Note: the PDK is modified. The flow below ran on IHP SG13G2 with a modified .lib file, in which the cells' delays, pin capacitances and power were randomly rescaled. The results are therefore not those of the original IHP SG13G2. The other PDK files (.lef, .gds, wire RC) are unchanged.

[config.mk]
export PLATFORM = ihp-sg13g2
export DESIGN_NAME = im_loader_flat
export DESIGN_NICKNAME = d
export VERILOG_FILES = /design/src/rtl/im_loader_if.sv /design/src/rtl/im_loader.sv /design/src/flat_wrapper.sv
export SDC_FILE = /design/constraint.sdc
export NUM_CORES = 1
export LEC_CHECK = 0
export BUFFER_PORTS_ARGS = -buffer_cell sg13g2_buf_2
export CAP_MARGIN = 5
export CORE_ASPECT_RATIO = 1.75
export CORE_MARGIN = 18
export CORE_UTILIZATION = 41
export DETAILED_ROUTE_END_ITERATION = 16
export HOLD_SLACK_MARGIN = 0.1
export LIB_FILES = /design/modified/sg13g2_stdcell_typ_1p20V_25C.lib
export PLACE_DENSITY = 0.58
export SLEW_MARGIN = 20
export SYNTH_ARGS = -nofsm -noshare
export SYNTH_HDL_FRONTEND = slang
export SYNTH_SLANG_ARGS = --single-unit
export TNS_END_PERCENT = 10
[constraint.sdc]
create_clock -name clk -period 1.41 [get_ports clk]
set_clock_uncertainty 0.05 [all_clocks]
set_input_delay 0.141 -clock clk [delete_from_list [all_inputs] [get_ports clk]]
set_output_delay 0.141 -clock clk [all_outputs]
set_load 0.02 [all_outputs]
[src/rtl/im_loader_if.sv]
// Host byte stream, instruction-memory write port and loader status, bundled.
// The loader connects through the slave modport; the host side uses master.
interface im_loader_if #(
   parameter int ADDR_W = 16
) ();
   logic              start;
   logic              in_valid;
   logic [7:0]        in_data;
   logic              in_ready;
   logic              im_we;
   logic [ADDR_W-1:0] im_waddr;
   logic [15:0]       im_wdata;
   logic              core_hold;
   logic              busy;
   logic              done;
   logic              err;

   modport master (
      output start, in_valid, in_data,
      input  in_ready, im_we, im_waddr, im_wdata, core_hold, busy, done, err
   );

   modport slave (
      input  start, in_valid, in_data,
      output in_ready, im_we, im_waddr, im_wdata, core_hold, busy, done, err
   );
endinterface

[src/rtl/im_loader.sv]
// Loads a length-prefixed, XOR-checksummed program from a host byte stream into
// instruction memory, holding the cores until a load completes successfully.
//
// state   | meaning
// --------+---------------------------------------------------------------
// IDLE    | waiting for start
// LEN_HI  | expecting length high byte
// LEN_LO  | expecting length low byte; range-check the word count
// DATA_HI | expecting word high byte
// DATA_LO | expecting word low byte
// WRITE   | one-cycle instruction memory write, advance word counter
// CSUM    | expecting checksum byte
// DONE    | one-cycle success pulse, cores released
// ERR     | load failed; err held, cores held, wait for start
module im_loader #(
   parameter int MEM_DEPTH = 1024,
   parameter int ADDR_W    = 16
) (
   input logic        clk,
   input logic        rst,
   im_loader_if.slave bus
);

   typedef enum logic [3:0] {
      S_IDLE, S_LEN_HI, S_LEN_LO, S_DATA_HI, S_DATA_LO, S_WRITE, S_CSUM, S_DONE, S_ERR
   } state_t;

   state_t            state, state_nx;
   logic [7:0]        len_hi, data_hi, csum;
   logic [15:0]       len, cnt, len_nx;
   logic              core_hold_q, im_we_q;
   logic [ADDR_W-1:0] waddr_q;
   logic [15:0]       wdata_q;
   logic              rdy, accept, start_ok;

   assign rdy      = state inside {S_LEN_HI, S_LEN_LO, S_DATA_HI, S_DATA_LO, S_CSUM};
   assign accept   = bus.in_valid && rdy;
   assign start_ok = bus.start && (state inside {S_IDLE, S_DONE, S_ERR});
   assign len_nx   = {len_hi, bus.in_data};

   always_comb begin
      state_nx = state;
      case (state)
         S_IDLE:    if (start_ok) state_nx = S_LEN_HI;
         S_DONE:    state_nx = start_ok ? S_LEN_HI : S_IDLE;
         S_ERR:     if (start_ok) state_nx = S_LEN_HI;
         S_LEN_HI:  if (accept) state_nx = S_LEN_LO;
         S_LEN_LO: begin
            if (accept) begin
               if (len_nx == 16'd0)
                  state_nx = S_CSUM;
               else if ({16'd0, len_nx} > MEM_DEPTH)
                  state_nx = S_ERR;
               else
                  state_nx = S_DATA_HI;
            end
         end
         S_DATA_HI: if (accept) state_nx = S_DATA_LO;
         S_DATA_LO: if (accept) state_nx = S_WRITE;
         S_WRITE:   state_nx = (cnt + 16'd1 == len) ? S_CSUM : S_DATA_HI;
         S_CSUM:    if (accept) state_nx = (bus.in_data == csum) ? S_DONE : S_ERR;
         default:   state_nx = S_IDLE;
      endcase
   end

   always_ff @(posedge clk) begin
      if (rst) begin
         state       <= S_IDLE;
         len_hi      <= '0;
         len         <= '0;
         data_hi     <= '0;
         csum        <= '0;
         cnt         <= '0;
         core_hold_q <= 1'b1;
         im_we_q     <= 1'b0;
         waddr_q     <= '0;
         wdata_q     <= '0;
      end else begin
         state   <= state_nx;
         im_we_q <= (state_nx == S_WRITE);
         if (start_ok) begin
            cnt         <= '0;
            csum        <= '0;
            core_hold_q <= 1'b1;
         end
         // Cores are released only by a checksum-verified load.
         if (state_nx == S_DONE)
            core_hold_q <= 1'b0;
         if (accept) begin
            case (state)
               S_LEN_HI:  len_hi <= bus.in_data;
               S_LEN_LO:  len    <= len_nx;
               S_DATA_HI: begin
                  data_hi <= bus.in_data;
                  csum    <= csum ^ bus.in_data;
               end
               S_DATA_LO: begin
                  csum    <= csum ^ bus.in_data;
                  waddr_q <= ADDR_W'(cnt);
                  wdata_q <= {data_hi, bus.in_data};
               end
               default: ;
            endcase
         end
         if (state == S_WRITE)
            cnt <= cnt + 16'd1;
      end
   end

   assign bus.in_ready  = rdy;
   assign bus.im_we     = im_we_q;
   assign bus.im_waddr  = waddr_q;
   assign bus.im_wdata  = wdata_q;
   assign bus.core_hold = core_hold_q;
   assign bus.busy      = state inside {S_LEN_HI, S_LEN_LO, S_DATA_HI, S_DATA_LO, S_WRITE, S_CSUM};
   assign bus.done      = (state == S_DONE);
   assign bus.err       = (state == S_ERR);

endmodule

[src/flat_wrapper.sv]
// flat-port wrapper written by rule: the top's interface ports become plain ports
module im_loader_flat 
#(
   parameter int MEM_DEPTH = 1024,
   parameter int ADDR_W    = 16
)
  (clk, rst, bus_start, bus_in_valid, bus_in_data, bus_in_ready, bus_im_we, bus_im_waddr, bus_im_wdata, bus_core_hold, bus_busy, bus_done, bus_err);
  im_loader_if #(.ADDR_W(ADDR_W)) bus_i ();
  input logic clk;
  input logic rst;
  input wire logic [$bits(bus_i.start)-1:0] bus_start;
  input wire logic [$bits(bus_i.in_valid)-1:0] bus_in_valid;
  input wire logic [$bits(bus_i.in_data)-1:0] bus_in_data;
  output wire logic [$bits(bus_i.in_ready)-1:0] bus_in_ready;
  output wire logic [$bits(bus_i.im_we)-1:0] bus_im_we;
  output wire logic [$bits(bus_i.im_waddr)-1:0] bus_im_waddr;
  output wire logic [$bits(bus_i.im_wdata)-1:0] bus_im_wdata;
  output wire logic [$bits(bus_i.core_hold)-1:0] bus_core_hold;
  output wire logic [$bits(bus_i.busy)-1:0] bus_busy;
  output wire logic [$bits(bus_i.done)-1:0] bus_done;
  output wire logic [$bits(bus_i.err)-1:0] bus_err;
  assign bus_i.start = bus_start;
  assign bus_i.in_valid = bus_in_valid;
  assign bus_i.in_data = bus_in_data;
  assign bus_in_ready = bus_i.in_ready;
  assign bus_im_we = bus_i.im_we;
  assign bus_im_waddr = bus_i.im_waddr;
  assign bus_im_wdata = bus_i.im_wdata;
  assign bus_core_hold = bus_i.core_hold;
  assign bus_busy = bus_i.busy;
  assign bus_done = bus_i.done;
  assign bus_err = bus_i.err;
  im_loader #(.MEM_DEPTH(MEM_DEPTH), .ADDR_W(ADDR_W)) u_core (.clk(clk), .rst(rst), .bus(bus_i));
endmodule
[ihp-sg13g2_excerpts/config.mk]
# Excerpt of ihp-sg13g2/config.mk
# A value set with ?= is a default, which the design's own settings replace.
export DONT_USE_CELLS += \
sg13g2_lgcp_1 \
sg13g2_sighold \
sg13g2_slgcp_1 \
sg13g2_dfrbp_2
export MIN_ROUTING_LAYER    ?= Metal2
export MAX_ROUTING_LAYER    ?= Metal5
[ihp-sg13g2_excerpts/tech.lef]
# Excerpt of ihp-sg13g2/lef/sg13g2_tech.lef
LAYER Metal1
  TYPE ROUTING ;
  DIRECTION HORIZONTAL ;
  PITCH 0.42 ;
  WIDTH 0.16 ;
END Metal1
LAYER Metal2
  TYPE ROUTING ;
  DIRECTION VERTICAL ;
  PITCH 0.48 ;
  WIDTH 0.20 ;
END Metal2
LAYER Metal3
  TYPE ROUTING ;
  DIRECTION HORIZONTAL ;
  PITCH 0.42 ;
  WIDTH 0.20 ;
END Metal3
LAYER Metal4
  TYPE ROUTING ;
  DIRECTION VERTICAL ;
  PITCH 0.48 ;
  WIDTH 0.20 ;
END Metal4
LAYER Metal5
  TYPE ROUTING ;
  DIRECTION HORIZONTAL ;
  PITCH 0.42 ;
  WIDTH 0.20 ;
END Metal5
# Excerpt of ihp-sg13g2/lef/sg13g2_stdcell.lef
SITE CoreSite
  CLASS CORE ;
  SIZE 0.48 BY 3.78 ;
END CoreSite
[ihp-sg13g2_excerpts/setRC.tcl]
# Excerpt of ihp-sg13g2/setRC.tcl
# kohm/um and pF/um, for estimates until the routed wires are extracted.
set_layer_rc -layer Metal2 -resistance 2.53519E-03 -capacitance 1.69121E-04
set_layer_rc -layer Metal3 -resistance 1.54329E-03 -capacitance 1.82832E-04
set_layer_rc -layer Metal4 -resistance 6.31424E-04 -capacitance 1.66454E-04
set_layer_rc -layer Metal5 -resistance 6.84051E-04 -capacitance 8.57431E-05
set_wire_rc -signal -resistance 2.07259E-03 -capacitance 1.73072E-04
set_wire_rc -clock -resistance 2.48603E-03 -capacitance 1.44812E-04
[ihp-sg13g2_excerpts/modified/cells.lib]
/* modified .lib (not the original values) */
/* Excerpt of the modified library that the flow read. Cells: for some kinds of gate, the type with
   the most total area after synthesis of the first run. It also covers part of the worst setup path
   after synthesis of the first run. Some of that path's arcs have their delay table, with only the
   index points near the path's slews and loads. Where several tables fit an arc's edges, the
   slowest sets its delay; tables that set no delay on this path are left out. The other tables are
   samples, cut to their first index points. Everything else is left out. */
/* /design/modified/sg13g2_stdcell_typ_1p20V_25C.lib (modified) */
library (sg13g2_stdcell_typ_1p20V_25C) {
  delay_model : table_lookup;
  capacitive_load_unit (1,pf);
  leakage_power_unit : "1pW";
  time_unit : "1ns";
  voltage_unit : "1V";
  nom_voltage : 1.2;
  power_lut_template (POWER_7x7ds1) {
    variable_1 : input_transition_time;
    variable_2 : total_output_net_capacitance;
  }
  lu_table_template (TIMING_DELAY_7x7ds1) {
    variable_1 : input_net_transition;
    variable_2 : total_output_net_capacitance;
  }
  power_lut_template (passive_POWER_7x1ds1) {
    variable_1 : input_transition_time;
  }
  cell (sg13g2_a21o_1) {
    area : 12.7008;
    pin (X) {
      direction : "output";
      function : "((A1*A2)+B1)";
      max_capacitance : 0.3;
      timing () {
        related_pin : "A2";
        timing_sense : positive_unate;
        timing_type : combinational;
        when : "!B1";
        cell_fall (TIMING_DELAY_7x7ds1) {
          index_1 ("0.0186, 0.0966");
          index_2 ("0.001, 0.0234");
          values ( \
            "0.0945198, 0.155131", \
            "0.123896, 0.185125" \
          );
        }
      }
    }
    pin (A1) {
      direction : "input";
      capacitance : 0.00274476;
      rise_capacitance : 0.00273708;
      fall_capacitance : 0.00275244;
    }
    pin (A2) {
      direction : "input";
      capacitance : 0.00283541;
      rise_capacitance : 0.0028799;
      fall_capacitance : 0.00279091;
    }
    pin (B1) {
      direction : "input";
      capacitance : 0.00265795;
      rise_capacitance : 0.00272292;
      fall_capacitance : 0.00259298;
    }
  }
  cell (sg13g2_a21oi_1) {
    area : 9.072;
    cell_leakage_power : 137.372;
    pin (Y) {
      direction : "output";
      function : "!((A1*A2)+B1)";
      max_capacitance : 0.3;
      internal_power () {
        related_pin : "B1";
        rise_power (POWER_7x7ds1) {
          index_1 ("0.0186, 0.0966, 0.174");
          index_2 ("0.001, 0.0234");
          values ( \
            "0.0019843, 0.00238021", \
            "0.00193171, 0.00216001", \
            "0.00206797, 0.00209228" \
          );
        }
      }
    }
    pin (A1) {
      direction : "input";
      capacitance : 0.00304406;
      rise_capacitance : 0.00301578;
      fall_capacitance : 0.00307234;
    }
    pin (A2) {
      direction : "input";
      capacitance : 0.00307998;
      rise_capacitance : 0.00312678;
      fall_capacitance : 0.00303319;
    }
    pin (B1) {
      direction : "input";
      capacitance : 0.00290707;
      rise_capacitance : 0.00297829;
      fall_capacitance : 0.00283587;
    }
  }
  cell (sg13g2_and2_1) {
    area : 9.072;
    cell_leakage_power : 229.809;
    pin (X) {
      direction : "output";
      function : "(A*B)";
      max_capacitance : 0.3;
      timing () {
        related_pin : "B";
        timing_sense : positive_unate;
        timing_type : combinational;
        cell_rise (TIMING_DELAY_7x7ds1) {
          index_1 ("0.174, 0.3294");
          index_2 ("0.001, 0.0234");
          values ( \
            "0.14006, 0.220807", \
            "0.174721, 0.258345" \
          );
        }
      }
    }
    pin (A) {
      direction : "input";
      capacitance : 0.00300022;
      rise_capacitance : 0.00300236;
      fall_capacitance : 0.00299807;
    }
    pin (B) {
      direction : "input";
      capacitance : 0.00299262;
      rise_capacitance : 0.00305561;
      fall_capacitance : 0.00292963;
    }
  }
  cell (sg13g2_buf_1) {
    area : 7.2576;
    cell_leakage_power : 175.404;
    pin (X) {
      direction : "output";
      function : "A";
      max_capacitance : 0.3;
    }
    pin (A) {
      direction : "input";
      capacitance : 0.00271607;
      rise_capacitance : 0.00275128;
      fall_capacitance : 0.00268086;
    }
  }
  cell (sg13g2_buf_4) {
    area : 14.5152;
    pin (X) {
      direction : "output";
      function : "A";
      max_capacitance : 1.2;
      timing () {
        related_pin : "A";
        timing_sense : positive_unate;
        timing_type : combinational;
        cell_rise (TIMING_DELAY_7x7ds1) {
          index_1 ("0.0186, 0.0966, 0.174");
          index_2 ("0.001, 0.0936, 0.156");
          values ( \
            "0.0666109, 0.137684, 0.179064", \
            "0.105808, 0.177993, 0.219158", \
            "0.133545, 0.208054, 0.249061" \
          );
        }
      }
    }
    pin (A) {
      direction : "input";
      capacitance : 0.00444258;
      rise_capacitance : 0.00463104;
      fall_capacitance : 0.00425413;
    }
  }
  cell (sg13g2_dfrbpq_1) {
    area : 48.9888;
    cell_leakage_power : 867.877;
    pin (Q) {
      direction : "output";
      function : "IQ";
      max_capacitance : 0.3;
      timing () {
        related_pin : "CLK";
        timing_sense : non_unate;
        timing_type : rising_edge;
        cell_rise (TIMING_DELAY_7x7ds1) {
          index_1 ("0.0186, 0.0966, 0.174");
          index_2 ("0.001, 0.0234");
          values ( \
            "0.109418, 0.155089", \
            "0.135718, 0.181791", \
            "0.153686, 0.199675" \
          );
        }
      }
    }
    pin (CLK) {
      direction : "input";
      capacitance : 0.00296356;
      rise_capacitance : 0.0031772;
      fall_capacitance : 0.0027143;
      internal_power () {
        rise_power (passive_POWER_7x1ds1) {
          index_1 ("0.0186, 0.0966, 0.174");
          values ( \
            "0.0141399, 0.0136454, 0.0136792" \
          );
        }
      }
    }
    pin (D) {
      direction : "input";
      capacitance : 0.00151899;
      rise_capacitance : 0.0015082;
      fall_capacitance : 0.0015298;
    }
    pin (RESET_B) {
      direction : "input";
      capacitance : 0.00544273;
      rise_capacitance : 0.00545335;
      fall_capacitance : 0.00543387;
    }
    ff (IQ,IQN) {
      clear : "RESET_B'";
      clocked_on : "CLK";
      next_state : "D";
    }
  }
  cell (sg13g2_inv_1) {
    area : 5.4432;
    cell_leakage_power : 114.666;
    pin (Y) {
      direction : "output";
      function : "!(A)";
      max_capacitance : 0.3;
      timing () {
        related_pin : "A";
        timing_sense : negative_unate;
        timing_type : combinational;
        cell_rise (TIMING_DELAY_7x7ds1) {
          index_1 ("0.0186, 0.0966");
          index_2 ("0.001, 0.0234");
          values ( \
            "0.0160405, 0.0662196", \
            "0.0310701, 0.0993556" \
          );
        }
      }
    }
    pin (A) {
      direction : "input";
      capacitance : 0.0031542;
      rise_capacitance : 0.00321112;
      fall_capacitance : 0.00309728;
    }
  }
  cell (sg13g2_mux2_1) {
    area : 18.144;
    cell_leakage_power : 258.656;
    pin (X) {
      direction : "output";
      function : "(!S*A0)+(S*A1)";
      max_capacitance : 0.3;
      timing () {
        related_pin : "A0";
        timing_sense : positive_unate;
        timing_type : combinational;
        cell_rise (TIMING_DELAY_7x7ds1) {
          index_1 ("0.0186, 0.0966");
          index_2 ("0.001, 0.0234");
          values ( \
            "0.0692086, 0.131073", \
            "0.100319, 0.162475" \
          );
        }
      }
    }
    pin (A0) {
      direction : "input";
      capacitance : 0.00278055;
      rise_capacitance : 0.00282301;
      fall_capacitance : 0.00273808;
    }
    pin (A1) {
      direction : "input";
      capacitance : 0.00288461;
      rise_capacitance : 0.0029269;
      fall_capacitance : 0.00284232;
    }
    pin (S) {
      direction : "input";
      capacitance : 0.00505031;
      rise_capacitance : 0.00509659;
      fall_capacitance : 0.00500403;
    }
  }
  cell (sg13g2_nand2_1) {
    area : 7.2576;
    cell_leakage_power : 96.6823;
    pin (Y) {
      direction : "output";
      function : "!(A*B)";
      max_capacitance : 0.3;
      internal_power () {
        related_pin : "B";
        rise_power (POWER_7x7ds1) {
          index_1 ("0.0186, 0.0966");
          index_2 ("0.001, 0.0234, 0.039");
          values ( \
            "0.00239769, 0.00257904, 0.0025487", \
            "0.00221017, 0.00241171, 0.0024181" \
          );
        }
      }
    }
    pin (A) {
      direction : "input";
      capacitance : 0.00308795;
      rise_capacitance : 0.00313257;
      fall_capacitance : 0.00304332;
    }
    pin (B) {
      direction : "input";
      capacitance : 0.00318659;
      rise_capacitance : 0.00331275;
      fall_capacitance : 0.00306041;
    }
  }
  cell (sg13g2_nand2_2) {
    area : 10.8864;
    pin (Y) {
      direction : "output";
      function : "!(A*B)";
      max_capacitance : 0.6;
      timing () {
        related_pin : "A";
        timing_sense : negative_unate;
        timing_type : combinational;
        cell_fall (TIMING_DELAY_7x7ds1) {
          index_1 ("0.0186, 0.0966");
          index_2 ("0.001, 0.0468");
          values ( \
            "0.0194313, 0.0899409", \
            "0.0340649, 0.118919" \
          );
        }
      }
    }
    pin (A) {
      direction : "input";
      capacitance : 0.00598303;
      rise_capacitance : 0.00608212;
      fall_capacitance : 0.00588396;
    }
    pin (B) {
      direction : "input";
      capacitance : 0.00611305;
      rise_capacitance : 0.00636897;
      fall_capacitance : 0.00585713;
    }
  }
  cell (sg13g2_nor2_1) {
    area : 7.2576;
    cell_leakage_power : 78.7773;
    pin (Y) {
      direction : "output";
      function : "!(A+B)";
      max_capacitance : 0.3;
    }
    pin (A) {
      direction : "input";
      capacitance : 0.00367922;
      rise_capacitance : 0.00364474;
      fall_capacitance : 0.00371371;
    }
    pin (B) {
      direction : "input";
      capacitance : 0.00353206;
      rise_capacitance : 0.00362125;
      fall_capacitance : 0.00344286;
    }
  }
  cell (sg13g2_nor4_2) {
    area : 21.7728;
    pin (Y) {
      direction : "output";
      function : "!(A+B+C+D)";
      max_capacitance : 0.6;
      timing () {
        related_pin : "C";
        timing_sense : negative_unate;
        timing_type : combinational;
        cell_rise (TIMING_DELAY_7x7ds1) {
          index_1 ("0.174, 0.3294");
          index_2 ("0.001, 0.0468");
          values ( \
            "0.123215, 0.391902", \
            "0.144673, 0.438163" \
          );
        }
      }
    }
    pin (A) {
      direction : "input";
      capacitance : 0.00696824;
      rise_capacitance : 0.00688774;
      fall_capacitance : 0.00704873;
    }
    pin (B) {
      direction : "input";
      capacitance : 0.00691776;
      rise_capacitance : 0.00689677;
      fall_capacitance : 0.00693874;
    }
    pin (C) {
      direction : "input";
      capacitance : 0.00686319;
      rise_capacitance : 0.00689718;
      fall_capacitance : 0.0068292;
    }
    pin (D) {
      direction : "input";
      capacitance : 0.0066961;
      rise_capacitance : 0.0069196;
      fall_capacitance : 0.0064726;
    }
  }
  cell (sg13g2_o21ai_1) {
    area : 9.072;
    cell_leakage_power : 115.242;
    pin (Y) {
      direction : "output";
      function : "!((A1+A2)*B1)";
      max_capacitance : 0.3;
      timing () {
        related_pin : "A1";
        timing_sense : negative_unate;
        timing_type : combinational;
        cell_rise (TIMING_DELAY_7x7ds1) {
          index_1 ("0.0186, 0.0966, 0.174");
          index_2 ("0.001, 0.0234, 0.039");
          values ( \
            "0.0574837, 0.192319, 0.284646", \
            "0.0819995, 0.220188, 0.312758", \
            "0.0979402, 0.244038, 0.336947" \
          );
        }
      }
    }
    pin (A1) {
      direction : "input";
      capacitance : 0.00350641;
      rise_capacitance : 0.00360275;
      fall_capacitance : 0.00341008;
    }
    pin (A2) {
      direction : "input";
      capacitance : 0.00347422;
      rise_capacitance : 0.00366864;
      fall_capacitance : 0.00327981;
    }
    pin (B1) {
      direction : "input";
      capacitance : 0.00333802;
      rise_capacitance : 0.0034316;
      fall_capacitance : 0.00324443;
    }
  }
  cell (sg13g2_or4_1) {
    area : 14.5152;
    cell_leakage_power : 192.369;
    pin (X) {
      direction : "output";
      function : "(A+B+C+D)";
      max_capacitance : 0.3;
      timing () {
        related_pin : "A";
        timing_sense : positive_unate;
        timing_type : combinational;
        cell_rise (TIMING_DELAY_7x7ds1) {
          index_1 ("0.0186, 0.0966");
          index_2 ("0.001, 0.0234, 0.039");
          values ( \
            "0.047285, 0.0960337, 0.126963", \
            "0.077441, 0.126083, 0.157023" \
          );
        }
      }
    }
    pin (A) {
      direction : "input";
      capacitance : 0.00243258;
      rise_capacitance : 0.00244496;
      fall_capacitance : 0.0024202;
    }
    pin (B) {
      direction : "input";
      capacitance : 0.00234732;
      rise_capacitance : 0.00238032;
      fall_capacitance : 0.00231434;
    }
    pin (C) {
      direction : "input";
      capacitance : 0.00231653;
      rise_capacitance : 0.00236445;
      fall_capacitance : 0.00226861;
    }
    pin (D) {
      direction : "input";
      capacitance : 0.00223935;
      rise_capacitance : 0.00233738;
      fall_capacitance : 0.00214133;
    }
  }
  cell (sg13g2_tiehi) {
    area : 7.2576;
    cell_leakage_power : 90.0025;
    pin (L_HI) {
      direction : "output";
      function : "1";
    }
  }
  cell (sg13g2_xor2_1) {
    area : 14.5152;
    cell_leakage_power : 208.843;
    pin (X) {
      direction : "output";
      function : "(A^B)";
      max_capacitance : 0.3;
      timing () {
        related_pin : "A";
        timing_sense : non_unate;
        timing_type : combinational;
        cell_rise (TIMING_DELAY_7x7ds1) {
          index_1 ("0.0186, 0.0966");
          index_2 ("0.001, 0.0234, 0.039");
          values ( \
            "0.0563772, 0.18304, 0.269792", \
            "0.083846, 0.214816, 0.30185" \
          );
        }
      }
    }
    pin (A) {
      direction : "input";
      capacitance : 0.00723904;
      rise_capacitance : 0.0073252;
      fall_capacitance : 0.00715287;
    }
    pin (B) {
      direction : "input";
      capacitance : 0.00647087;
      rise_capacitance : 0.00657313;
      fall_capacitance : 0.00636861;
    }
  }
}
# results with the modified .lib
# Yosys cells after proc, flatten, opt, wreduce, memory -nomap -nowiden

Index checks and enable logic that the tools add are counted.

Bitwise gates (word level): 1
Eq/ne operators: 12
$add $sub $neg: 1
Reduce and logical (&&, ||, !) cells: 15
Mux-type cells: 19
Magnitude comparators: 1

Operators by type and width:

| kind                  | count |
|---|---|
| $mux 4                | 9 |
| $mux 16               | 2 |
| $pmux 4 s8            | 1 |
| $eq 4x3->1 const B    | 6 |
| $mux 8                | 3 |
| $add 16x1->16 const B | 1 |
| $eq 16x16->1          | 1 |
| $gt 16x11->1 const B  | 1 |
| $logic_not 16->1      | 1 |
| $eq 4x2->1 const B    | 2 |
| $eq 8x8->1            | 1 |
| $reduce_and 2->1      | 4 |
| $xor 8x8->8           | 1 |
| $reduce_bool 6->1     | 1 |
| $reduce_bool 5->1     | 1 |
| $eq 4x1->1 const B    | 1 |
| $eq 4x4->1 const B    | 1 |
| $logic_not 4->1       | 1 |
| $reduce_bool 2->1     | 2 |
| $reduce_or 2->1       | 2 |
| $mux 1                | 3 |
| $mux 3                | 1 |
| $reduce_bool 3->1     | 1 |
| $logic_and 1x1->1     | 2 |

Register bits after elaboration: 94
Logic and storage cells: 59

# Logic depth before layout (Yosys ltp)

Gate-level depths: netlist of the first run.

Depth in word-level cells: 7
Depth in mapped cells: 11

# Worst setup path after synthesis of the first run

No wires, ideal clock.

Path type: register to register
Start point: reg u_core.cnt[8]
End point: reg u_core.state[0]
Clock period less this slack: 1.239 ns
Setup slack: 0.171 ns
Data arrival time: 1.106 ns
Required time: 1.277 ns
Cell stages (with the launch flop): 10
Buffers on the path: 2
Cell sequence: dfrbpq_1 -> buf_8 -> nand4_1 -> nor4_2 -> and2_1 -> buf_4 -> nand2_2 -> a21oi_2 -> nand4_1 -> a21o_1

Word-level cells in the longest chain between the ends: 4

Ends and longest elaborated chain:

| element                | RTL line         | RTL |
|---|---|---|
| from (decl)            | im_loader.sv:30  | `logic [15:0] len, cnt, len_nx;` |
| from (signal assigned) | im_loader.sv:106 | `cnt <= cnt + 16'd1;` |
| $add 16x1->16          | im_loader.sv:60  | `S_WRITE: state_nx = (cnt + 16'd1 == len) ? S_CSUM : S_DATA_HI;` |
| $eq 16x16->1           | im_loader.sv:60  |  |
| $mux 3                 | im_loader.sv:60  |  |
| $pmux 4 s8             | im_loader.sv:43  | `case (state)` |
| to (signal assigned)   | im_loader.sv:79  | `state <= state_nx;` |
| to (decl)              | im_loader.sv:28  | `state_t state, state_nx;` |

No other way between the ends.
A chain may end at the register's enable or synchronous reset.

# Final worst setup path of the first run

Start point: reg u_core.cnt[3]
End point: reg u_core.state[0]

Same word-level chain as after synthesis.

# Use of the excerpt's cells after synthesis of the first run

Instances and area:

| cell                          | count | area (um^2) |
|---|---|---|
| dfrbpq_1                      | 94    | 4604.9 |
| nand2_1                       | 129   | 936.2 |
| a21oi_1                       | 89    | 807.4 |
| o21ai_1                       | 31    | 281.2 |
| nor2_1                        | 37    | 268.5 |
| buf_1                         | 32    | 232.2 |
| and2_1                        | 22    | 199.6 |
| buf_4                         | 12    | 174.2 |
| xor2_1                        | 11    | 159.7 |
| mux2_1                        | 8     | 145.2 |
| nor4_2                        | 3     | 65.3 |
| a21o_1                        | 5     | 63.5 |
| inv_1                         | 9     | 49.0 |
| or4_1                         | 2     | 29.0 |
| nand2_2                       | 2     | 21.8 |
| tiehi                         | 1     | 7.3 |
| types not in the excerpt (18) | 116   | 1266.3 |
| all cells                     | 603   | 9311.3 |

# Slew, load and delay along the worst setup path after synthesis of the first run

No wires, ideal clock.

Path type: register to register
Launch clock arrival: 0.0000 ns

Arcs:

| cell     | timing arc | edge in and out | input transition (ns) | fanout | load (pF) | arc delay (ns) | arrival at the output (ns) |
|---|---|---|---|---|---|---|---|
| dfrbpq_1 | CLK -> Q   | rise -> rise    | 0.0000                | 1      | 0.0104    | 0.1224         | 0.1224 |
| buf_8    | A -> X     | rise -> rise    | 0.0374                | 8      | 0.0267    | 0.0706         | 0.1929 |
| nand4_1  | C -> Y     | rise -> fall    | 0.0259                | 4      | 0.0235    | 0.1828         | 0.3757 |
| nor4_2   | C -> Y     | fall -> rise    | 0.1999                | 3      | 0.0135    | 0.2012         | 0.5769 |
| and2_1   | B -> X     | rise -> rise    | 0.1774                | 1      | 0.0046    | 0.1539         | 0.7308 |
| buf_4    | A -> X     | rise -> rise    | 0.0416                | 5      | 0.0193    | 0.0923         | 0.8231 |
| nand2_2  | A -> Y     | rise -> fall    | 0.0352                | 1      | 0.0059    | 0.0304         | 0.8536 |
| a21oi_2  | A1 -> Y    | fall -> rise    | 0.0249                | 1      | 0.0033    | 0.0485         | 0.9021 |
| nand4_1  | B -> Y     | rise -> fall    | 0.0449                | 2      | 0.0061    | 0.0845         | 0.9866 |
| a21o_1   | A2 -> X    | fall -> fall    | 0.0806                | 1      | 0.0015    | 0.1193         | 1.1059 |

Data arrival time: 1.1059 ns
Required time: 1.2770 ns
Setup slack: 0.1711 ns

# results with the modified .lib
==> results.txt, run 1 <==
----------------------------------------------------
[Route]
  Amount of wire on Metal3 after detailed routing ... 6832 µm
  Avg WL per Cell ... 24.15 µm
  Count of routing violations after the opening detailed-route iteration ... 253
  Post-DRT Antenna Nets ... 0
  Wl on Metal2 ... 11240 µm
  Drt via density ... 5.734
  Routed via count ... 4507
  Metal4 WL post-DR ... 911 µm
  Drt drc ... 0
  Final wirelength ... 18990 µm
  First-pass DRT Iterations ... 4

[Finish]
  Final antenna diode count ... 0
  Net count of the finished layout ... 798
  Number of fillers in the final layout ... 1341
  Fraction of layout cells with a size suffix above 1 ... 12.09%
  Area added between synthesis and finish ... 22.00%
  Final standard cell utilization of the core ... 51.02%
  Post-route non-filler standard cell count ... 786
  Area of all placed cells without fillers ... 0.01136 mm²

[Synth]
  Synthesized instance count ... 603
  Syn_area_per_cell ... 15.44 µm²
  Most frequent cells after synthesis ... 129 x nand2_1, 94 x dfrbpq_1, 89 x a21oi_1
  Proportion of netlist area held by the largest area contributor ... 49.46%
  Netlist area before placement ... 0.009312 mm²
  Top flip-flop cell by instance count after synthesis ... dfrbpq_1
  #FFs+latches synth ... 94
  Biggest area contributors in the synthesized netlist ... dfrbpq_1 49%, nand2_1 10%, a21oi_1 8.7%, o21ai_1 3.0%, nor2_1 2.9%
  Most used standard cell by instance count after synthesis ... nand2_1
  Cell taking the most area after synthesis ... dfrbpq_1
  Synthesis Warnings ... 1
  Seq/Total Area, Yosys ... 49.46%
  Distinct cells, synth ... 34

[Setup path]
  Worst Path Class, Setup ... reg2reg
  R2r startpoint ... u_core.cnt[3]
  Crit end category ... flop
  CP Max Fanout ... 6
  Crit path capture ... u_core.state[0]
  Worst reg-to-reg path cell count ... 7
  Critical path startpoint ... u_core.cnt[3]
  Startpoint Class ... flop
  End of the worst register-to-register path ... u_core.state[0]
  CP arrival ... 1.51 ns
  Minimum setup slack among reg-to-reg paths ... 0.07 ns
  Worst EP required ... 1.58 ns

[Placement]
  Area of placed instances ... 0.01035 mm²
  Placed Instances ... 753
  Detailed-placement wirelength estimate ... 15020 µm
  IO buf count ... 49
  Final estimated routing congestion in global placement ... 0.5246

[Clock tree]
  Clock transition at the registers of the reported paths ... 0.03 ns
  Number of clock buffers inserted by TritonCTS ... 17
  Maximum clock insertion buffer count ... 2
  Worst-Skew Late Latency ... 0.31 ns
  Clock Tree Root ... buf_8
  Clock tree from TritonCTS ... built
  Clock sink total ... 94
  H-tree Lvls ... 4

[STA]
  Final Setup Violations ... 0
  Final Max Tran Viols ... 0
  Slew at the pin with the worst max-slew slack ... 0.2233 ns
  Setup repair after global routing missed its margin ... false
  Pins over their fanout limit ... 1
  Tmin final ... 1.339 ns
  Final Hold Fails ... 0
  Final worst path period share ... 94.96%
  Worst rel slew slack ... 91.09%
  TNS Setup ... 0 ns
  Fmax ... 746.8 MHz

[Global routing]
  Global-route congestion overflow total ... 0
  Antenna violations before repair ... 0
  Global-route usage over all layers ... 7.583%
  Number of global-route vias before repair ... 4385
  Pin count of the biggest net entering global routing ... 17
  First-pass GRT wire length ... 29640 µm

[Min path]
  Class of the tightest hold or removal check ... reg2reg

[Floorplan]
  Number of top-level pins ... 50
  Tap Count ... 0
  Die area ... 0.03529 mm²
  Floorplan die height ... 235.4 µm
  Row count ... 52
  Starting Density ... 41.82%
  Core region area ... 0.02227 mm²
  Die X-Extent ... 149.9 µm

[Power]
  Peak VDD IR ... 6.935 mV
  Pwr per Cell Area ... 642.7 mW/mm²
  Total power draw ... 0.007301 W
  Leak ... 1116 nW

[Job]
  Max-Cap Viols ... 0

[Outcome]
  Failing checks ... fanout limit
  Run status ... finished, violations left

----------------------------------------------------
## flip-flops by register name, indices dropped and copies added, names as in the netlist
| signal | cells |
|---|---|
| u_core.bus.core_hold | 1 |
| u_core.bus.im_waddr | 16 |
| u_core.bus.im_wdata | 16 |
| u_core.bus.im_we | 1 |
| u_core.cnt | 16 |
| u_core.csum | 8 |
| u_core.data_hi | 8 |
| u_core.len | 16 |
| u_core.len_hi | 8 |
| u_core.state | 4 |
## logic make-up after synthesis
logic type | count (synthesis) | synth area share (%)
AOI/OAI and AO/OA | 132 | 13.27
xor gates and xnor gates | 21 | 3.274
buffers and inverters | 63 | 6.489
DFF | 94 | 49.46
muxes | 8 | 1.559
other | 1 | 0.07794
and+or+nand+nor | 284 | 25.88
## worst max-delay path, cell delays in order (launching register included)
cell	delay (ns)
dfrbpq_1	0.17
and4_2	0.28
xnor2_1	0.10
a21o_1	0.11
a22oi_1	0.09
nor4_2	0.17
nand4_1	0.15
a21o_1	0.14
## stage by stage
stage / hold slack, ns / setup slack (ns)
floorplan: 0.1473 / 0.1711
global placement: 0.1567 / 0.07043
CTS: 0.1635 / 0.007318
global route: 0.1752 / 0.002006
detailed placement: 0.1611 / 0.04387
finish: 0.1639 / 0.07102
## worst min-delay path by stage
stage / startpoint / end / depth (start not counted)
finish: u_core.bus.im_waddr[4] / u_core.bus.im_waddr[4] / 2
global route: u_core.len_hi[6] / u_core.len[14] / 2
CTS: u_core.len_hi[4] / u_core.len[12] / 2
detailed placement: u_core.bus.im_waddr[9] / u_core.bus.im_waddr[9] / 2
global placement: u_core.bus.im_waddr[11] / u_core.bus.im_waddr[11] / 2
floorplan: u_core.data_hi[2] / u_core.bus.im_wdata[10] / 2
## where the power goes
part	switching, W	total (W)	internal (W)
clock	0.000905	0.00233	0.00142
sequential	0.0000193	0.00468	0.00466
combinational	0.000202	0.000293	0.0000914
## layout make-up
type / count / area (µm²) / area share [%]
multi-input cells: 445 / 4121 / 36.27
inverters: 9 / 48.99 / 0.4312
repair buffers: 125 / 1132 / 9.966
tie cells: 94 / 682.2 / 6.005
flip-flops and latches: 94 / 4609 / 40.57
clock buffers: 19 / 767.5 / 6.756
## placed cells by master (no fill, tap or decap), types with 3 or more instances in the layout
cell type	instances
nand3_1	19
buf_2	59
a21oi_1	89
nor2b_1	20
nand2b_1	6
nor4_1	9
inv_1	9
a22oi_1	5
mux2_1	8
nand2_1	129
nor2_1	36
nor4_2	4
xnor2_1	10
o21ai_1	31
nand3b_1	7
nand4_1	7
nor3_1	13
dlygate4sd3_1	11
xor2_1	11
buf_4	3
buf_1	54
a21o_1	5
and2_1	21
buf_16	16
tiehi	94
dfrbpq_1	92
## metal layers
layer / global-route usage [%] / vias to the layer above / share of wire, %
Metal2: 21.71 / 2031 / 59
Metal5: 0 / - / 0
Metal3: 9.593 / 114 / 36
Metal4: 0.3196 / 0 / 4.8
Metal1: - / 2362 / -
## what timing repair did
| item | CTS | global route |
|---|---|---|
| setup buffers | 0 | 3 |
| endpoints found under the hold margin | 36 | 0 |
| endpoints found under the setup margin | 0 | 2 |
| gates resized for setup | 0 | 9 |
| hold buffers | 11 | 0 |
Note: power is estimated with default switching activity, not from simulation.
==> run 2: changes to the inputs <==
- BUFFER_PORTS_ARGS: -buffer_cell sg13g2_buf_2 -> -buffer_cell sg13g2_buf_4
# results with the modified .lib
==> run 2 against run 1 <==
The flow still finishes with violations (fanout limit). Worst setup slack improved by 0.023 ns. Worst hold slack improved by 0.0016 ns. Routed wire length rose by 1.1%. Combinational power rose by 4%. Sequential power barely moved. Critical path depth rose by 1. Sequential share of layout area fell by 0.78 points. Critical path type unchanged. Critical endpoint is now u_core.cnt[14]. Largest cell class unchanged.
==> results.txt, run 2 (synthesis gave the netlist of run 1 again) <==
----------------------------------------------------
[Min path]
  Class of the tightest hold or removal check ... reg2reg
  Startpoint of the most critical hold path ... u_core.bus.im_waddr[4]

[Power]
  Pwr per Cell Area ... 629.8 mW/mm² (-2.0%)
  Internal power summed over all cells ... 0.006182 W (+0.14%)
  Share of power burned in registers ... 64.2% (about the same)
  Sw Pwr ... 0.001105 W (-1.9%)
  Combinational share of power ... 4.2% (+0.2 points)
  Total power draw ... 0.007288 W (-0.18%)
  Leak ... 1109 nW (-0.62%)
  Clock power share ... 31.6% (-0.3 points)
  Peak VDD IR ... 7.866 mV (+13%)
  Share of total power consumed by net switching ... 15.17% (-0.27 points)

[Placement]
  Final estimated routing congestion in global placement ... 0.5278 (+0.61%)
  Placed Instances ... 750 (-0.40%)
  IO buf count ... 49 (unchanged)
  Detailed-placement wirelength estimate ... 15290 µm (+1.8%)
  Pre-CTS setup slack ... 0.07786 ns (+0.03399 ns)

[Setup path]
  Crit end category ... flop
  Critical path startpoint ... u_core.cnt[7]
  Worst EP required ... 1.58 ns (about the same)
  CP arrival ... 1.48 ns (-0.03 ns)
  Worst Path Class, Setup ... reg2reg
  Startpoint Class ... flop
  CP Max Fanout ... 6 (unchanged)
  R2r startpoint ... u_core.cnt[7]

[Clock tree]
  Clock sink total ... 94 (unchanged)
  Number of clock buffers inserted by TritonCTS ... 17 (unchanged)
  Worst-Skew Late Latency ... 0.30 ns (about the same)
  H-tree Lvls ... 4 (unchanged)
  Clock Tree Root ... buf_8
  Clock transition at the registers of the reported paths ... 0.03 ns (about the same)
  Clock tree from TritonCTS ... built
  Maximum clock insertion buffer count ... 2 (unchanged)

[Route]
  First-pass DRT Iterations ... 4 (unchanged)
  Drt via density ... 5.746 (+0.20%)
  Wl on Metal2 ... 11460 µm (+2.0%)
  Routed via count ... 4499 (-0.18%)
  Post-DRT Antenna Nets ... 0 (unchanged)
  Amount of wire on Metal3 after detailed routing ... 6743 µm (-1.3%)
  Final wirelength ... 19190 µm (+1.1%)
  Avg WL per Cell ... 24.50 µm (+1.4%)
  Drt drc ... 0 (unchanged)
  Metal4 WL post-DR ... 979 µm (+7.5%)
  Count of routing violations after the opening detailed-route iteration ... 233 (-7.9%)

[Floorplan]
  Die area ... 0.03529 mm² (unchanged)
  Die X-Extent ... 149.9 µm (unchanged)
  Core region area ... 0.02227 mm² (unchanged)
  Starting Density ... 41.82% (unchanged)
  Tap Count ... 0 (unchanged)
  Floorplan die height ... 235.4 µm (unchanged)
  Number of top-level pins ... 50 (unchanged)
  Row count ... 52 (unchanged)

[Outcome]
  Failing checks ... fanout limit
  Run status ... finished, violations left

[Finish]
  Number of fillers in the final layout ... 1316 (-1.9%)
  Area added between synthesis and finish ... 24.28%
  Post-route non-filler standard cell count ... 783 (-0.38%)
  Final standard cell utilization of the core ... 51.97% (+0.95 points)
  Commonest non-fill, non-tap cells in the layout ... 129 x nand2_1, 94 x dfrbpq_1, 94 x tiehi
  Most frequent standard cell in the layout excluding fill and tap cells ... nand2_1
  Net count of the finished layout ... 795 (-0.38%)
  Fraction of layout cells with a size suffix above 1 ... 10.73% (-1.4 points)
  Final antenna diode count ... 0 (unchanged)

[STA]
  Final Setup Violations ... 0 (unchanged)
  Worst path setup slack after routing ... 0.09440 ns (+0.02338 ns)
  Pins over their fanout limit ... 1 (unchanged)
  Final worst path period share ... 93.30% (-1.7 points)
  Final Max Tran Viols ... 0 (unchanged)
  Fmax ... 760.1 MHz (+1.8%)
  Tmin final ... 1.316 ns (-0.02338 ns)
  Worst rel slew slack ... 89.81% (-1.3 points)
  Final Hold Fails ... 0 (unchanged)
  Slew at the pin with the worst max-slew slack ... 0.2556 ns (+0.03226 ns)
  TNS Setup ... 0 ns (unchanged)
  Setup repair after global routing missed its margin ... false

[Job]
  Max-Cap Viols ... 0 (unchanged)

[Global routing]
  Pin count of the biggest net entering global routing ... 17 (unchanged)
  Antenna violations before repair ... 0 (unchanged)
  Number of global-route vias before repair ... 4394 (+0.21%)
  Global-route congestion overflow total ... 0 (unchanged)
  Global-route usage over all layers ... 7.694% (+0.11 points)
  First-pass GRT wire length ... 30040 µm (+1.3%)

----------------------------------------------------
[run 2: changes by cell type in the layout (fill, tap and decap cells not counted), sizes merged]
cell | before | now
buf | 133 | 130
[run 2: per-stage QoR]
stage	instance area, µm²	hold WS, ns
6_report	11570	0.1655
5_1_grt	11570	0.1736
4_1_cts	11550	0.1623
3_5_place_dp	10600	0.1599
3_3_place_gp	10600	0.1603
2_1_floorplan	9986	0.1473
[run 2: worst paths after layout]
path                            cells past startpoint  slack, ns                      to
worst min register to register                      2       0.17  u_core.bus.im_waddr[4]
worst max register to register                      8       0.09          u_core.cnt[14]
worst min-delay path                                2       0.17  u_core.bus.im_waddr[4]
worst max-delay path                                8       0.09          u_core.cnt[14]
[run 2: power groups by stage]
stage	sequential [W]	combinational, W	clock [W]
floorplan	0.00471	0.000199	0
detailed placement	0.00472	0.000283	0
CTS	0.00468	0.000301	0.00235
global placement	0.00472	0.000281	0
finish	0.00468	0.000304	0.00230
global route	0.00468	0.000338	0.00244
[run 2: final cells by class]
class	instances	area (µm²)	share of cell area, %
multi-input combinational	445	4097	35.40
inverter	9	48.99	0.4233
timing repair buffer	122	1372	11.85
tie	94	682.2	5.895
sequential	94	4605	39.79
clock buffer	19	767.5	6.632
[run 2: repair_timing]
action / 4_1_cts / 5_1_grt
hold buffers: 11 / 0
setup buffers: 0 / 3
endpoints found under the setup margin: 0 / 2
hold endpoints to repair: 48 / 0
gates resized for setup: 0 / 1
[run 2: critical path, stage by stage, from the launching register on]
cell,delay [ns]
dfrbpq_1,0.17
nand4_1,0.16
buf_1,0.12
nor4_2,0.18
and2_2,0.19
buf_1,0.10
o21ai_1,0.06
a22oi_1,0.15
nor2_1,0.05
[run 2: per-layer routing]
layer	up-vias	GRT usage, %	part of all wire [%]
Metal3	118	9.654	35
Metal5	-	0	0.010
Metal2	2015	22.23	60
Metal4	2	0.2173	5.1
Metal1	2364	-	-
==> run 3: changes to the inputs <==
- CORE_MARGIN: 18 -> default
# results with the modified .lib
==> run 3 against run 2 <==
The flow still finishes with violations (fanout limit). Sequential power is essentially flat. Combinational power is essentially flat. Clock power is essentially flat. Critical path depth is the same. Worst hold slack gained 0.00081 ns. Die area shrank 1.1%. Largest cell class unchanged. Flip-flop and latch count is the same. Sequential share of layout area grew 0.069 points.
==> results.txt, run 3 (synthesis gave the netlist of run 1 again) <==
----------------------------------------------------
[STA]
  TNS Setup ... 0 ns (unchanged)
  Final Hold Fails ... 0 (unchanged)
  Pins over their fanout limit ... 1 (unchanged)
  Final Max Tran Viols ... 0 (unchanged)
  Slew at the pin with the worst max-slew slack ... 0.2715 ns (+0.01593 ns)
  Fmax ... 755.2 MHz (-0.65%)
  Final worst path period share ... 93.91% (+0.61 points)
  Worst rel slew slack ... 89.17% (-0.64 points)
  Worst path setup slack after routing ... 0.08580 ns (-0.008597 ns)
  Setup repair after global routing missed its margin ... false
  Final Setup Violations ... 0 (unchanged)
  Tmin final ... 1.324 ns (+0.008597 ns)

[Placement]
  Final estimated routing congestion in global placement ... 0.5234 (-0.83%)
  Area of placed instances ... 0.01060 mm² (about the same)
  IO buf count ... 49 (unchanged)
  Placed Instances ... 749 (-0.13%)
  Detailed-placement wirelength estimate ... 14870 µm (-2.7%)
  Pre-CTS setup slack ... 0.08108 ns (+0.003218 ns)

[Clock tree]
  Maximum clock insertion buffer count ... 2 (unchanged)
  Clock Tree Root ... buf_8
  Clock sink total ... 94 (unchanged)
  Clock tree from TritonCTS ... built
  Number of clock buffers inserted by TritonCTS ... 17 (unchanged)
  Worst-Skew Late Latency ... 0.30 ns (about the same)
  H-tree Lvls ... 4 (unchanged)
  Number of setup buffers added after CTS ... 0 (unchanged)
  Clock transition at the registers of the reported paths ... 0.03 ns (about the same)

[Setup path]
  Crit end category ... flop
  Startpoint Class ... flop
  Cell repeated most along the worst path ... nand4_1
  CP arrival ... 1.49 ns (about the same)
  Critical path cell sequence ... nand4_1 > buf_1 > nor4_2 > and2_2 > nand2_2 > a21oi_2 > nand4_1 > a21o_1
  Worst Path Class, Setup ... reg2reg
  CP Max Fanout ... 7 (+1)
  Largest stage delay, worst path ... 0.22 ns (+0.03 ns)
  Worst EP required ... 1.58 ns (about the same)
  CP max stage cell ... and2_2

[Route]
  Routed via count ... 4413 (-1.9%)
  Drt drc ... 0 (unchanged)
  First-pass DRT Iterations ... 5 (+1)
  Post-DRT Antenna Nets ... 0 (unchanged)
  Count of routing violations after the opening detailed-route iteration ... 283 (+21%)
  Final wirelength ... 18660 µm (-2.7%)
  Avg WL per Cell ... 23.95 µm (-2.2%)
  Drt via density ... 5.665 (-1.4%)

[Floorplan]
  Row count ... 52 (unchanged)
  Tap Count ... 0 (unchanged)
  Floorplan die height ... 234.4 µm (-0.42%)
  Core region area ... 0.02227 mm² (unchanged)
  Die X-Extent ... 148.9 µm (-0.67%)
  Die area ... 0.03490 mm² (-1.1%)
  Number of top-level pins ... 50 (unchanged)
  Starting Density ... 41.82% (unchanged)

[Power]
  Total power draw ... 0.007282 W (about the same)
  Leak ... 1120 nW (+0.99%)
  Peak VDD IR ... 38.49 mV (+390%)
  Pwr per Cell Area ... 630.4 mW/mm² (about the same)

[Finish]
  Area added between synthesis and finish ... 24.06%
  Net count of the finished layout ... 791 (-0.50%)
  Area of all placed cells without fillers ... 0.01155 mm² (-0.17%)
  Fraction of layout cells with a size suffix above 1 ... 11.04% (+0.31 points)
  Post-route non-filler standard cell count ... 779 (-0.51%)
  Final antenna diode count ... 0 (unchanged)
  Number of fillers in the final layout ... 1292 (-1.8%)
  Commonest non-fill, non-tap cells in the layout ... 129 x nand2_1, 94 x dfrbpq_1, 94 x tiehi
  Most frequent standard cell in the layout excluding fill and tap cells ... nand2_1

[Global routing]
  Metal3 Track Usage GR ... 9.659% (about the same)
  Antenna violations before repair ... 0 (unchanged)
  Pin count of the biggest net entering global routing ... 17 (unchanged)
  GR Util Metal2 ... 21.79% (-0.44 points)
  Most used routing layer in global routing ... Metal2
  First-pass GRT wire length ... 29600 µm (-1.5%)
  Global-route usage over all layers ... 7.566% (-0.13 points)
  Global-route congestion overflow total ... 0 (unchanged)
  Number of global-route vias before repair ... 4348 (-1.0%)
  Metal4 track demand over resource in global routing ... 0.09019% (-0.13 points)

[Job]
  Max-Cap Viols ... 0 (unchanged)

[Outcome]
  Run status ... finished, violations left
  Failing checks ... fanout limit

[Min path]
  Class of the tightest hold or removal check ... reg2reg

----------------------------------------------------
==> run 3: cell count changes in the layout (fill, tap and decap cells not counted) <==
cell / delta
buf_4: +1
buf_2: +1
buf_1: -6
==> run 3: metrics by stage <==
step / hold slack (ns) / utilization (%)
finish: 0.1663 / 51.88
global route: 0.1649 / 51.88
CTS: 0.1568 / 51.87
detailed placement: 0.1645 / 47.62
global placement: 0.1601 / 47.62
floorplan: 0.1473 / -
==> run 3: final cells by class <==
type	instances	area, µm²	share of cell area (%)
Clock buffer	19	767.5	6.644
Inverter	9	48.99	0.4241
Tie cell	94	682.2	5.905
Multi-Input combinational cell	445	4097	35.46
Timing Repair Buffer	118	1352	11.70
Sequential cell	94	4605	39.86
==> run 3: path summary, 6_finish.rpt <==
| check | cells after the start | to | slack [ns] | startpoint |
|---|---|---|---|---|
| hold / removal | 2 | u_core.bus.im_waddr[12] | 0.17 | u_core.bus.im_waddr[12] |
| setup / recovery | 8 | u_core.state[0] | 0.09 | u_core.cnt[9] |
| setup reg to reg | 8 | u_core.state[0] | 0.09 | u_core.cnt[9] |
| hold reg to reg | 2 | u_core.bus.im_waddr[12] | 0.17 | u_core.bus.im_waddr[12] |
==> run 3: critical path, delay by kind of cell (launching register included) <==
family	cells	cell delay, ns
AO/OA/AOI/OAI	2	0.19
buffers and inverters	1	0.14
flip-flops	1	0.18
AND/OR/NAND/NOR	5	0.68
==> run 3: routing by layer <==
metal / wire length [µm] / up-vias
Metal5: 0 / -
Metal2: 11130 / 1982
Metal1: - / 2348
Metal3: 6627 / 83
Metal4: 903 / 0
==> run 3: power by group <==
group / switching (W) / internal, W / total, W
registers: 0.0000189 / 0.00466 / 0.00468
logic: 0.000201 / 0.000101 / 0.000302
clock network: 0.000879 / 0.00142 / 0.00230
==> run 3: timing repair <==
item,CTS,global route
endpoints found under the hold margin,48,0
hold buffers,11,0
setup endpoints to repair,0,2
resized for setup,0,1
